`config.mk`:
```
export PLATFORM = ihp-sg13g2
export DESIGN_NAME = rng_lfsr_core
export DESIGN_NICKNAME = d
export VERILOG_FILES = /design/src/rtl/rng_pkg.sv /design/src/rtl/rng_lfsr_step.sv /design/src/rtl/rng_lfsr_core.sv
export SDC_FILE = /design/constraint.sdc
export NUM_CORES = 1
export LEC_CHECK = 0
export ABC_AREA = 0
export CAP_MARGIN = 40
export CORE_UTILIZATION = 43
export DETAILED_ROUTE_END_ITERATION = 12
export DONT_BUFFER_PORTS = 1
export PLACE_DENSITY_LB_ADDON = 0.05
export SETUP_SLACK_MARGIN = 0.4
export SYNTH_ARGS = -nofsm -noshare
export SYNTH_HDL_FRONTEND = slang
export SYNTH_HIERARCHICAL = 1
export SYNTH_SLANG_ARGS = --single-unit
```
`constraint.sdc`:
```
create_clock -name clk_i -period 1.1 [get_ports clk_i]
set_input_delay 0.11 -clock clk_i [delete_from_list [all_inputs] [get_ports clk_i]]
set_output_delay 0.11 -clock clk_i [all_outputs]
set_load 0.02 [all_outputs]
```
`src/rtl/rng_pkg.sv`:
```
// rtl/rng_pkg.sv - shared types and constants for the LFSR random word generator
package rng_pkg;

  typedef enum logic [1:0] {
    IDLE = 2'd0,
    RUN  = 2'd1,
    DONE = 2'd2
  } rng_state_e;

  localparam logic [15:0] DEFAULT_TAPS = 16'hB400;

  localparam logic [15:0] SEED_TABLE [4] = '{16'hACE1, 16'h1D2B, 16'h7F3C, 16'hC0DE};

endpackage

```
`src/rtl/rng_lfsr_step.sv`:
```
// rtl/rng_lfsr_step.sv - one combinational Galois LFSR shift
module rng_lfsr_step #(
  parameter int               WIDTH = 16,
  parameter logic [WIDTH-1:0] TAPS  = 16'hB400
) (
  input  logic [WIDTH-1:0] x_i,
  output logic [WIDTH-1:0] y_o
);

  assign y_o = x_i[0] ? ((x_i >> 1) ^ TAPS) : (x_i >> 1);

endmodule

```
`src/rtl/rng_lfsr_core.sv`:
```
// rtl/rng_lfsr_core.sv - seeded, whitened LFSR draw with valid/ready output
module rng_lfsr_core
  import rng_pkg::*;
#(
  parameter int               WIDTH = 16,
  parameter logic [WIDTH-1:0] TAPS  = DEFAULT_TAPS,
  parameter int               STEPS = 8
) (
  input  logic             clk_i,
  input  logic             rst_i,
  input  logic             start_i,
  input  logic [1:0]       seed_sel_i,
  input  logic             ready_i,
  output logic [WIDTH-1:0] rnd_o,
  output logic             valid_o,
  output logic             busy_o
);

  localparam logic [7:0] LAST_CNT = 8'(STEPS - 1);

  rng_state_e       state_q, state_d;
  logic [WIDTH-1:0] lfsr_q, lfsr_d;
  logic [7:0]       cnt_q, cnt_d;
  logic [WIDTH-1:0] rnd_q, rnd_d;
  logic             valid_q, valid_d;
  logic             busy_q, busy_d;

  logic [WIDTH-1:0] lfsr_step;
  logic [WIDTH-1:0] rnd_step;
  logic [WIDTH-1:0] seed;
  logic [WIDTH-1:0] mix;

  rng_lfsr_step #(.WIDTH(WIDTH), .TAPS(TAPS)) u_step_lfsr (
    .x_i (lfsr_q),
    .y_o (lfsr_step)
  );

  rng_lfsr_step #(.WIDTH(WIDTH), .TAPS(TAPS)) u_step_rnd (
    .x_i (lfsr_q),
    .y_o (rnd_step)
  );

  assign seed = SEED_TABLE[seed_sel_i];
  assign mix  = lfsr_q ^ seed;

  always_comb begin
    state_d = state_q;
    lfsr_d  = lfsr_q;
    cnt_d   = cnt_q;
    rnd_d   = rnd_q;
    valid_d = valid_q;
    unique case (state_q)
      IDLE: begin
        if (start_i) begin
          // A zero mix would lock the LFSR; fall back to the raw seed instead.
          lfsr_d  = (mix == '0) ? seed : mix;
          cnt_d   = 8'd0;
          state_d = RUN;
        end
      end
      RUN: begin
        lfsr_d = lfsr_step;
        cnt_d  = cnt_q + 8'd1;
        if (cnt_q == LAST_CNT) begin
          rnd_d   = rnd_step;
          valid_d = 1'b1;
          state_d = DONE;
        end
      end
      DONE: begin
        if (ready_i) begin
          valid_d = 1'b0;
          state_d = IDLE;
        end
      end
      default: state_d = IDLE;
    endcase
    busy_d = (state_d != IDLE);
  end

  always_ff @(posedge clk_i or negedge rst_i) begin
    if (!rst_i) begin
      state_q <= IDLE;
      lfsr_q  <= '0;
      cnt_q   <= 8'd0;
      rnd_q   <= '0;
      valid_q <= 1'b0;
      busy_q  <= 1'b0;
    end else begin
      state_q <= state_d;
      lfsr_q  <= lfsr_d;
      cnt_q   <= cnt_d;
      rnd_q   <= rnd_d;
      valid_q <= valid_d;
      busy_q  <= busy_d;
    end
  end

  assign rnd_o   = rnd_q;
  assign valid_o = valid_q;
  assign busy_o  = busy_q;

endmodule

```
==> results of run 1 <==
[worst max-delay path: cells and delay by family, from the launching register on]
| family | cells | cell delay, ps |
|---|---|---|
| AO/OA/AOI/OAI | 3 | 370 |
| flip-flops | 1 | 190 |
| buffers and inverters | 1 | 120 |
| AND/OR/NAND/NOR | 3 | 410 |
[power by group]
group / total (mW) / switching [mW] / internal [mW]
clock: 0.676 / 0.364 / 0.311
combinational: 2.42 / 1.16 / 1.26
sequential: 3.69 / 0.507 / 3.18
total: 6.79 / 2.04 / 4.75
[metal layers]
layer	share of wire [%]	vias up
Metal5	0	-
Metal4	1.6	0
Metal3	46	35
Metal2	52	939
Metal1	-	1030
[through the flow]
stage	setup TNS, ps	total power, mW	utilization (%)	hold slack [ps]
floorplan	0	5.21	-	207
global placement	-602	5.68	45.9	235
detailed placement	-1420	5.72	45.9	239
CTS	-1460	6.71	51.2	17.3
global route	-2960	7.17	52.5	4.16
finish	-1570	6.79	52.5	18.8
[kinds of logic (layout without fill, tap and decap cells)]
kind of cell | Yosys count | in the layout | synth area share [%]
flops | 44 | 44 | 48.5
compound gates | 55 | 55 | 13.2
xor+xnor | 14 | 14 | 4.58
simple gates | 87 | 87 | 18.1
buf+inv | 47 | 106 | 8.99
mux | 16 | 16 | 6.54
[timing repair]
item                                    CTS  global route
endpoints found under the hold margin    13             0
setup buffers                            20             3
hold buffers                              4             0
endpoints found under the setup margin   44            68
gates resized for setup                  28            10
pin swaps                                13             9
[placed cells by master (no fill, tap or decap), types with 7 or more instances in the layout]
cell type | Yosys | final
mux2_1 | 16 | 16
dfrbpq_2 | 0 | 7
inv_1 | 10 | 11
xor2_1 | 12 | 12
buf_1 | 30 | 50
and3_1 | 10 | 10
o21ai_1 | 28 | 28
buf_8 | 4 | 9
nand2b_1 | 13 | 13
buf_4 | 1 | 14
a21oi_2 | 10 | 14
buf_2 | 2 | 14
nor2_1 | 21 | 19
dfrbpq_1 | 44 | 37
[flip-flops by register name, indices dropped and copies added, names as in the netlist]
register,cells
state_q,2
rnd_o,16
cnt_q,8
valid_o,1
busy_o,1
lfsr_q,16
[final timing paths]
kind | to | slack (ps) | startpoint
worst max-delay path | lfsr_q[7] | -110 | lfsr_q[9]
max in group asynchronous | cnt_q[5] | 430 | rst_i
min in group asynchronous | cnt_q[7] | 440 | rst_i
worst min register to register | lfsr_q[0] | 340 | lfsr_q[0]
worst max register to register | lfsr_q[7] | -110 | lfsr_q[9]
worst min-delay path | lfsr_q[13] | 20 | seed_sel_i[0]
[cell type report]
cell class | instances | area (um^2) | area share [%]
Timing Repair Buffer | 83 | 885 | 17.0
Clock inverter | 4 | 21.8 | 0.417
Inverter | 10 | 63.5 | 1.22
Clock buffer | 9 | 131 | 2.50
Multi-Input combinational cell | 172 | 1950 | 37.4
Sequential cell | 44 | 2170 | 41.5
==> results.py, run 1 <==
metrics = {
    "cts": {
        "clock_path_buffers": 2,
        "numClockSinks": 44,
        "cts.reportedPaths.clkPinSlew_ps": 50,
        "clk_latency_ps": 240,
        "h-tree-depth": 3,
        "cts_tree": "built",
        "cts_made_buffers": 9,
        "root_buffer": "buf_4",
    },
    "synth": {
        "synth_cell_type_count": 31,
        "yosysWarnings": 5,
        "syn_avg_cell_area_um2": 16.9,
        "synth_area_um2": 4440,
        "synth.most_common_cell": "dfrbpq_1",
        "ys_top_cells_by_area": "dfrbpq_1 (49%), mux2_1 (6.5%), o21ai_1 (5.7%)",
        "synth_top_flop_cell": "dfrbpq_1",
        "syn-num-nets": 269,
        "ys_ff_latch": 44,
        "synth_cells": 263,
        "synth_top_area_share_pct": 48.5,
        "synth_common_cells": "dfrbpq_1 (44), buf_1 (30), o21ai_1 (28)",
        "synth_top_cell_by_area": "dfrbpq_1",
        "synth_seq_area_share_pct": 48.5,
    },
    "worst_setup_path": {
        "cp_cell_sequence": "nor2b_1 -> nor2b_1 -> o21ai_1 -> o21ai_1 -> nand3_1 -> buf_2 -> a221oi_1",
        "critPathMaxStageDelay_ps": 190,
        "crit_required_ps": 1200,
        "crit_path_end_kind": "flop",
        "path_max_fanout": 3,
        "slowest_stage": "dfrbpq_1",
        "r2r_cells": 7,
        "path_class": "reg -> reg",
        "crit_arrival_ps": 1310,
        "start_kind": "flop",
    },
    "route": {
        "wl_metal2_um": 4720,
        "num_vias": 2004,
        "dr.pass1.iters": 4,
        "wire_per_inst_um": 28.0,
        "drt-total-wl_um": 9010,
        "wl_metal4_um": 147,
        "via_per_inst": 6.22,
        "ant_nets": 0,
        "route.metal3.wl_um": 4140,
        "drcViolationCount": 0,
        "drt_iter0_drc": 149,
    },
    "global_routing": {
        "metal3_usage_pct": 11.2,
        "grt_max_degree": 18,
        "gr-total-overflow": 0,
        "grt.metal4_usage_pct": 0,
        "grt-busiest-layer": "Metal2",
        "grt_pass1_vias": 2077,
        "grt.total_usage_pct": 6.87,
        "metal2_usage_pct": 16.9,
        "grt_pass1_wl_um": 13700,
        "antenna_found_initial": 0,
    },
    "placement": {
        "gp_congestion": 0.465,
        "dpl.hpwl_um": 5970,
        "io_buffer_count": 0,
        "dpl_cell_area_um2": 4570,
        "dp.cells": 277,
        "place_ws_ps": -110,
    },
    "timing": {
        "post-route-period-util_pct": 110,
        "setup_viol": 16,
        "rsz0062_at_grt": "yes",
        "worstMarginPinSlew_ps": 298,
        "fanout_violations": 0,
        "hold_violations": 0,
        "maxSlewViolCount": 0,
        "setup_slack_ps": -115,
        "final.setup_skew_ps": 5.21,
        "post-route-min-period_ps": 1210,
        "fmax_ghz": 0.823,
        "slew_headroom_pct": 88.1,
    },
    "min_path": {
        "whs_path_depth": 2,
        "hold_class": "in -> reg",
    },
    "final_layout": {
        "fin_nets": 326,
        "drive_above_1_share_pct": 22.4,
        "fin_area_um2": 5220,
        "fin_cells": 322,
        "fillers": 581,
        "diodes": 0,
        "area_growth_pct": 17.6,
    },
    "die": {
        "rows": 26,
        "die_h_um": 137,
        "start_util_pct": 44.6,
        "tapCellCount": 0,
        "ios": 24,
        "core_um2": 9950,
        "dieArea_um2": 18700,
        "dieWidth_um": 137,
    },
    "run_status": {
        "violations": "negative setup slack",
        "status": "finished with violations",
    },
    "power_and_ir_drop": {
        "leakage_nw": 326,
        "irDropWorstVdd_uv": 10600,
        "p_per_area_nw_per_um2": 1300,
    },
    "flow_run": {
        "max_cap_violations": 0,
    },
}
Note: power is estimated with default switching activity, not from simulation.
==> run 2: changes to the inputs <==
--- a/config.mk
+++ b/config.mk
@@ -10,8 +10,8 @@
 export CORE_UTILIZATION = 43
 export DETAILED_ROUTE_END_ITERATION = 12
 export DONT_BUFFER_PORTS = 1
-export PLACE_DENSITY_LB_ADDON = 0.05
 export SETUP_SLACK_MARGIN = 0.4
+export SLEW_MARGIN = 20
 export SYNTH_ARGS = -nofsm -noshare
 export SYNTH_HDL_FRONTEND = slang
 export SYNTH_HIERARCHICAL = 1
==> run 2 against run 1 <==
  * The run ends with negative hold slack, negative setup slack unresolved
  * Final cell count shrank 0.31%
  * Die area is the same
  * Register-to-register slack is essentially flat
  * Largest cell class unchanged
==> results.py, run 2 (synthesized netlist as in run 1, its figures left out) <==
metrics = {
    "run_status": {
        "status": "finished with violations",
        "violations": "negative hold slack, negative setup slack",
    },
    "timing": {
        "post-route-period-util_pct": 111,
        "post-route-min-period_ps": 1220,
        "fmax_ghz": 0.820,
        "fanout_violations": 0,
        "final.setup_skew_ps": 8.20,
        "slew_headroom_pct": 89.9,
        "maxSlewViolCount": 0,
        "setup_slack_ps": -120,
        "rsz0062_at_grt": "yes",
        "hold_violations": 19,
        "fin_hold_ws_ps": -14.9,
        "setup_viol": 16,
        "worstMarginPinSlew_ps": 253,
    },
    "cts": {
        "cts_made_buffers": 9,
        "clk_latency_ps": 230,
        "cts_tree": "built",
        "clock_path_buffers": 2,
        "numClockSinks": 44,
        "root_buffer": "buf_4",
        "cts.reportedPaths.clkPinSlew_ps": 50,
        "h-tree-depth": 3,
    },
    "worst_setup_path": {
        "cp_cell_sequence": "nand4_1 -> or3_1 -> a221oi_1 -> nand3_1 -> buf_1 -> a221oi_1",
        "slowest_stage": "dfrbpq_1",
        "crit_arrival_ps": 1300,
        "r2r_start": "lfsr_q[12]",
        "crit_family": "simple AND/OR/NAND/NOR gates",
        "r2r_cells": 6,
        "cpMostUsedCell": "a221oi_1",
        "crit_required_ps": 1180,
        "critPathMaxStageDelay_ps": 220,
        "cp_num_buf_inv": 1,
        "path_class": "reg -> reg",
        "rr_endpoint": "lfsr_q[7]",
        "regToRegSetupSlack_ps": -120,
        "crit_path_end_kind": "flop",
        "path_max_fanout": 3,
        "start_kind": "flop",
    },
    "global_routing": {
        "grt_pass1_vias": 2108,
        "gr-total-overflow": 0,
        "grt_max_degree": 38,
        "grt.total_usage_pct": 6.49,
        "grt_pass1_wl_um": 13400,
        "antenna_found_initial": 0,
    },
    "min_path": {
        "hold_class": "in -> async",
    },
    "route": {
        "via_per_inst": 6.24,
        "wl_metal4_um": 161,
        "drcViolationCount": 0,
        "wire_per_inst_um": 25.9,
        "num_vias": 2003,
        "ant_nets": 0,
        "route.metal3.wl_um": 3650,
        "drt_iter0_drc": 140,
        "drt-total-wl_um": 8320,
        "dr.pass1.iters": 4,
        "wl_metal2_um": 4510,
    },
    "die": {
        "die_h_um": 137,
        "core_um2": 9950,
        "dieWidth_um": 137,
        "tapCellCount": 0,
        "rows": 26,
        "ios": 24,
        "start_util_pct": 44.6,
        "dieArea_um2": 18700,
    },
    "final_layout": {
        "fin_cells": 321,
        "fin_nets": 322,
        "diodes": 0,
        "area_growth_pct": 16.1,
        "drive_above_1_share_pct": 19.9,
        "fillers": 550,
        "layout_common_cells": "buf_1 (57), dfrbpq_1 (36), o21ai_1 (28)",
        "final_common_cell": "buf_1",
    },
    "placement": {
        "gp_congestion": 0.462,
        "place_ws_ps": -102,
        "dpl.hpwl_um": 5650,
        "io_buffer_count": 0,
        "dp.cells": 277,
    },
    "flow_run": {
        "max_cap_violations": 0,
    },
    "power_and_ir_drop": {
        "leakage_nw": 333,
        "irDropWorstVdd_uv": 9400,
        "p_per_area_nw_per_um2": 1290,
    },
}
## run 2: cell types whose count changed in the layout (fill, tap and decap cells not counted), sizes merged
cell	change
dlygate4sd3	+1
buf	-2
## run 2: worst max path at each step
stage	startpoint	endpoint	slack, ps	depth (start not counted)
floorplan	cnt_q[0]	rnd_o[10]	0.9	5
global placement	lfsr_q[6]	lfsr_q[0]	-40	7
detailed placement	lfsr_q[6]	lfsr_q[7]	-100	7
CTS	lfsr_q[7]	lfsr_q[0]	-130	7
global route	lfsr_q[12]	lfsr_q[7]	-220	6
finish	lfsr_q[12]	lfsr_q[7]	-120	6
## run 2: metrics by stage
stage	instance area (um^2)	total power [mW]	util, %	setup TNS, ps
final	5150	6.63	51.8	-1390
after global routing	5150	7.03	51.8	-3360
after CTS	5070	6.59	50.9	-1150
after detailed placement	4600	5.69	46.2	-1080
after global placement	4600	5.64	46.2	-142
after floorplan	4530	5.21	-	0
## run 2: cell type report
class | instances | area, um^2 | area share (%)
repair buffers | 79 | 784 | 15.2
multi-input cells | 172 | 1960 | 38.0
clock buffers | 12 | 152 | 2.96
clock inverters | 4 | 21.8 | 0.422
flip-flops and latches | 44 | 2170 | 42.1
inverters | 10 | 67.1 | 1.30
## run 2: power breakdown
group          total, mW  internal, mW  switching (mW)
Clock              0.728         0.343           0.385
Combinational       2.18          1.10            1.08
Sequential          3.72          3.19           0.530
Total               6.63          4.64            1.99
## run 2: routing by layer
layer   GRT usage (%)  share of wire [%]  vias to the layer above
Metal1              -                  -                     1024
Metal2           16.6                 54                      950
Metal3           10.1                 44                       29
Metal4              0                1.9                        0
Metal5              0                  0                        -
## run 2: what timing repair did
item                                    4_1_cts  5_1_grt
endpoints found under the setup margin       44       44
setup buffers                                21        2
resized for setup                            20        9
hold buffers                                  3        2
pin swaps                                    17       10
gates cloned                                  0        0
hold endpoints to repair                      5        5
==> run 3: changes to the inputs <==
--- a/config.mk
+++ b/config.mk
@@ -6,10 +6,11 @@
 export NUM_CORES = 1
 export LEC_CHECK = 0
 export ABC_AREA = 0
+export BUFFER_PORTS_ARGS = -buffer_cell sg13g2_buf_2
 export CAP_MARGIN = 40
 export CORE_UTILIZATION = 43
 export DETAILED_ROUTE_END_ITERATION = 12
-export DONT_BUFFER_PORTS = 1
+export GPL_TIMING_DRIVEN = 0
 export SETUP_SLACK_MARGIN = 0.4
 export SLEW_MARGIN = 20
 export SYNTH_ARGS = -nofsm -noshare
==> run 3 against run 2 <==
  * The flow finishes with violations (negative setup slack)
  * Critical path depth up 2
  * Global-route usage up 0.36 points
  * Utilization up 5.5 points
  * Sequential cell count unchanged
  * Non-clock buffer count up 27
  * Sequential share of layout area down 3.9 points
  * Clock power about the same
  * Fmax down 5.0%
  * Combinational power up 28%
  * Clock skew down 1.6 ps
  * Critical endpoint is now lfsr_q[6]
==> results.py, run 3 (synthesized netlist as in run 1, its figures left out) <==
metrics = {
    "run_status": {
        "status": "finished with violations",
        "violations": "negative setup slack",
    },
    "timing": {
        "fanout_violations": 0,
        "fmax_ghz": 0.778,
        "rsz0062_at_grt": "yes",
        "hold_violations": 0,
        "final.setup_skew_ps": 6.57,
        "post-route-min-period_ps": 1280,
        "setup_slack_ps": -185,
        "maxSlewViolCount": 0,
        "post-route-period-util_pct": 117,
        "slew_headroom_pct": 90.5,
        "worstMarginPinSlew_ps": 239,
        "setup_viol": 28,
        "fin_hold_ws_ps": 128,
    },
    "final_layout": {
        "utilization_pct": 57.3,
        "drive_above_1_share_pct": 29.3,
        "diodes": 0,
        "area_growth_pct": 28.4,
        "layout_common_cells": "buf_1 (58), dfrbpq_1 (31), buf_2 (29)",
        "final_common_cell": "buf_1",
        "fin_nets": 349,
    },
    "global_routing": {
        "grt_max_degree": 9,
        "grt_pass1_wl_um": 14000,
        "grt.total_usage_pct": 6.86,
        "grt_pass1_vias": 2169,
        "gr-total-overflow": 0,
        "grt.metal4_usage_pct": 0,
        "metal3_usage_pct": 11.0,
        "grt-busiest-layer": "Metal2",
        "metal2_usage_pct": 17.1,
        "antenna_found_initial": 0,
    },
    "power_and_ir_drop": {
        "leakage_nw": 309,
        "total_power_mw": 7.16,
        "irDropWorstVdd_uv": 10300,
        "p_per_area_nw_per_um2": 1250,
    },
    "cts": {
        "cts.reportedPaths.clkPinSlew_ps": 50,
        "clk_latency_ps": 230,
        "h-tree-depth": 3,
        "clock_path_buffers": 2,
        "cts_made_buffers": 9,
        "holdBufCountCts": 0,
        "cts_tree": "built",
        "root_buffer": "buf_4",
        "numClockSinks": 44,
    },
    "worst_setup_path": {
        "crit_arrival_ps": 1370,
        "crit_required_ps": 1190,
        "path_max_fanout": 5,
        "crit_path_end_kind": "flop",
        "regToRegSetupSlack_ps": -180,
        "path_class": "reg -> reg",
        "start_kind": "flop",
    },
    "route": {
        "drt_iter0_drc": 179,
        "num_vias": 2116,
        "drt-total-wl_um": 8730,
        "drcViolationCount": 0,
        "route.metal3.wl_um": 3920,
        "wl_metal4_um": 402,
        "ant_nets": 0,
        "dr.pass1.iters": 4,
        "wire_per_inst_um": 25.1,
        "wl_metal2_um": 4400,
        "via_per_inst": 6.08,
    },
    "placement": {
        "dpl.hpwl_um": 5870,
        "io_buffer_count": 22,
        "gp_congestion": 0.460,
    },
    "flow_run": {
        "max_cap_violations": 0,
    },
    "die": {
        "rows": 26,
        "dieArea_um2": 18700,
        "ios": 24,
        "start_util_pct": 44.6,
        "tapCellCount": 0,
        "die_h_um": 137,
        "core_um2": 9950,
        "dieWidth_um": 137,
    },
    "min_path": {
        "hold_class": "in -> reg",
    },
}
[run 3: changes by cell type in the layout (fill, tap and decap cells not counted), moves of 2 or more]
cell / delta
buf_16: +6
dfrbpq_1: -5
nor2b_1: -2
dfrbpq_2: +5
buf_8: +8
dlygate4sd3_1: -5
nor2b_2: +2
buf_2: +17
[run 3: report_power, final]
part | total (mW) | internal [mW] | switching (mW)
Sequential | 3.63 | 3.21 | 0.423
Combinational | 2.80 | 1.51 | 1.29
Clock | 0.731 | 0.343 | 0.388
[run 3: repair_timing]
action                                  4_1_cts  5_1_grt
gates resized for setup                      51       13
endpoints found under the setup margin       68       55
cloned                                        0        0
setup buffers                                23        6
pin swaps                                    18        9
[run 3: critical path, cell delays in order (launching register included)]
cell and delay, ps:
dfrbpq_2 200, inv_4 30, nand4_1 110, or3_1 170, a221oi_1 150, nand3_1 140
buf_8 120, buf_16 70, a221oi_1 150
[run 3: through the flow]
| stage | TNS, ps | area (um^2) | cells | worst slack, ps |
|---|---|---|---|---|
| floorplan | 0 | 4530 | 263 | 0.941 |
| global placement | -4150 | 4730 | 285 | -213 |
| detailed placement | -12770 | 4860 | 303 | -589 |
| CTS | -3020 | 5590 | 342 | -180 |
| global route | -5830 | 5700 | 348 | -275 |
| finish | -2820 | 5700 | 348 | -185 |
[run 3: per-layer routing]
layer | up-vias | share of wire (%)
Metal3 | 74 | 45
Metal1 | 1087 | -
Metal5 | - | 0
Metal4 | 0 | 4.6
Metal2 | 955 | 50
[run 3: worst paths after layout]
kind	startpoint	end	cells after the start
setup / recovery	lfsr_q[6]	lfsr_q[6]	8
hold / removal	ready_i	state_q[1]	3
setup reg to reg	lfsr_q[6]	lfsr_q[6]	8
hold reg to reg	cnt_q[1]	cnt_q[1]	1
max in group asynchronous	rst_i	busy_o	4
min in group asynchronous	rst_i	lfsr_q[1]	2
[run 3: layout make-up]
cell class                 count  area, um^2
clock buffer                  12         152
inverter                      10        67.1
timing repair buffer          69         904
clock inverter                 4        21.8
fill                         535        4250
multi-input combinational    172        1960
buffer                        37         421
sequential                    44        2180
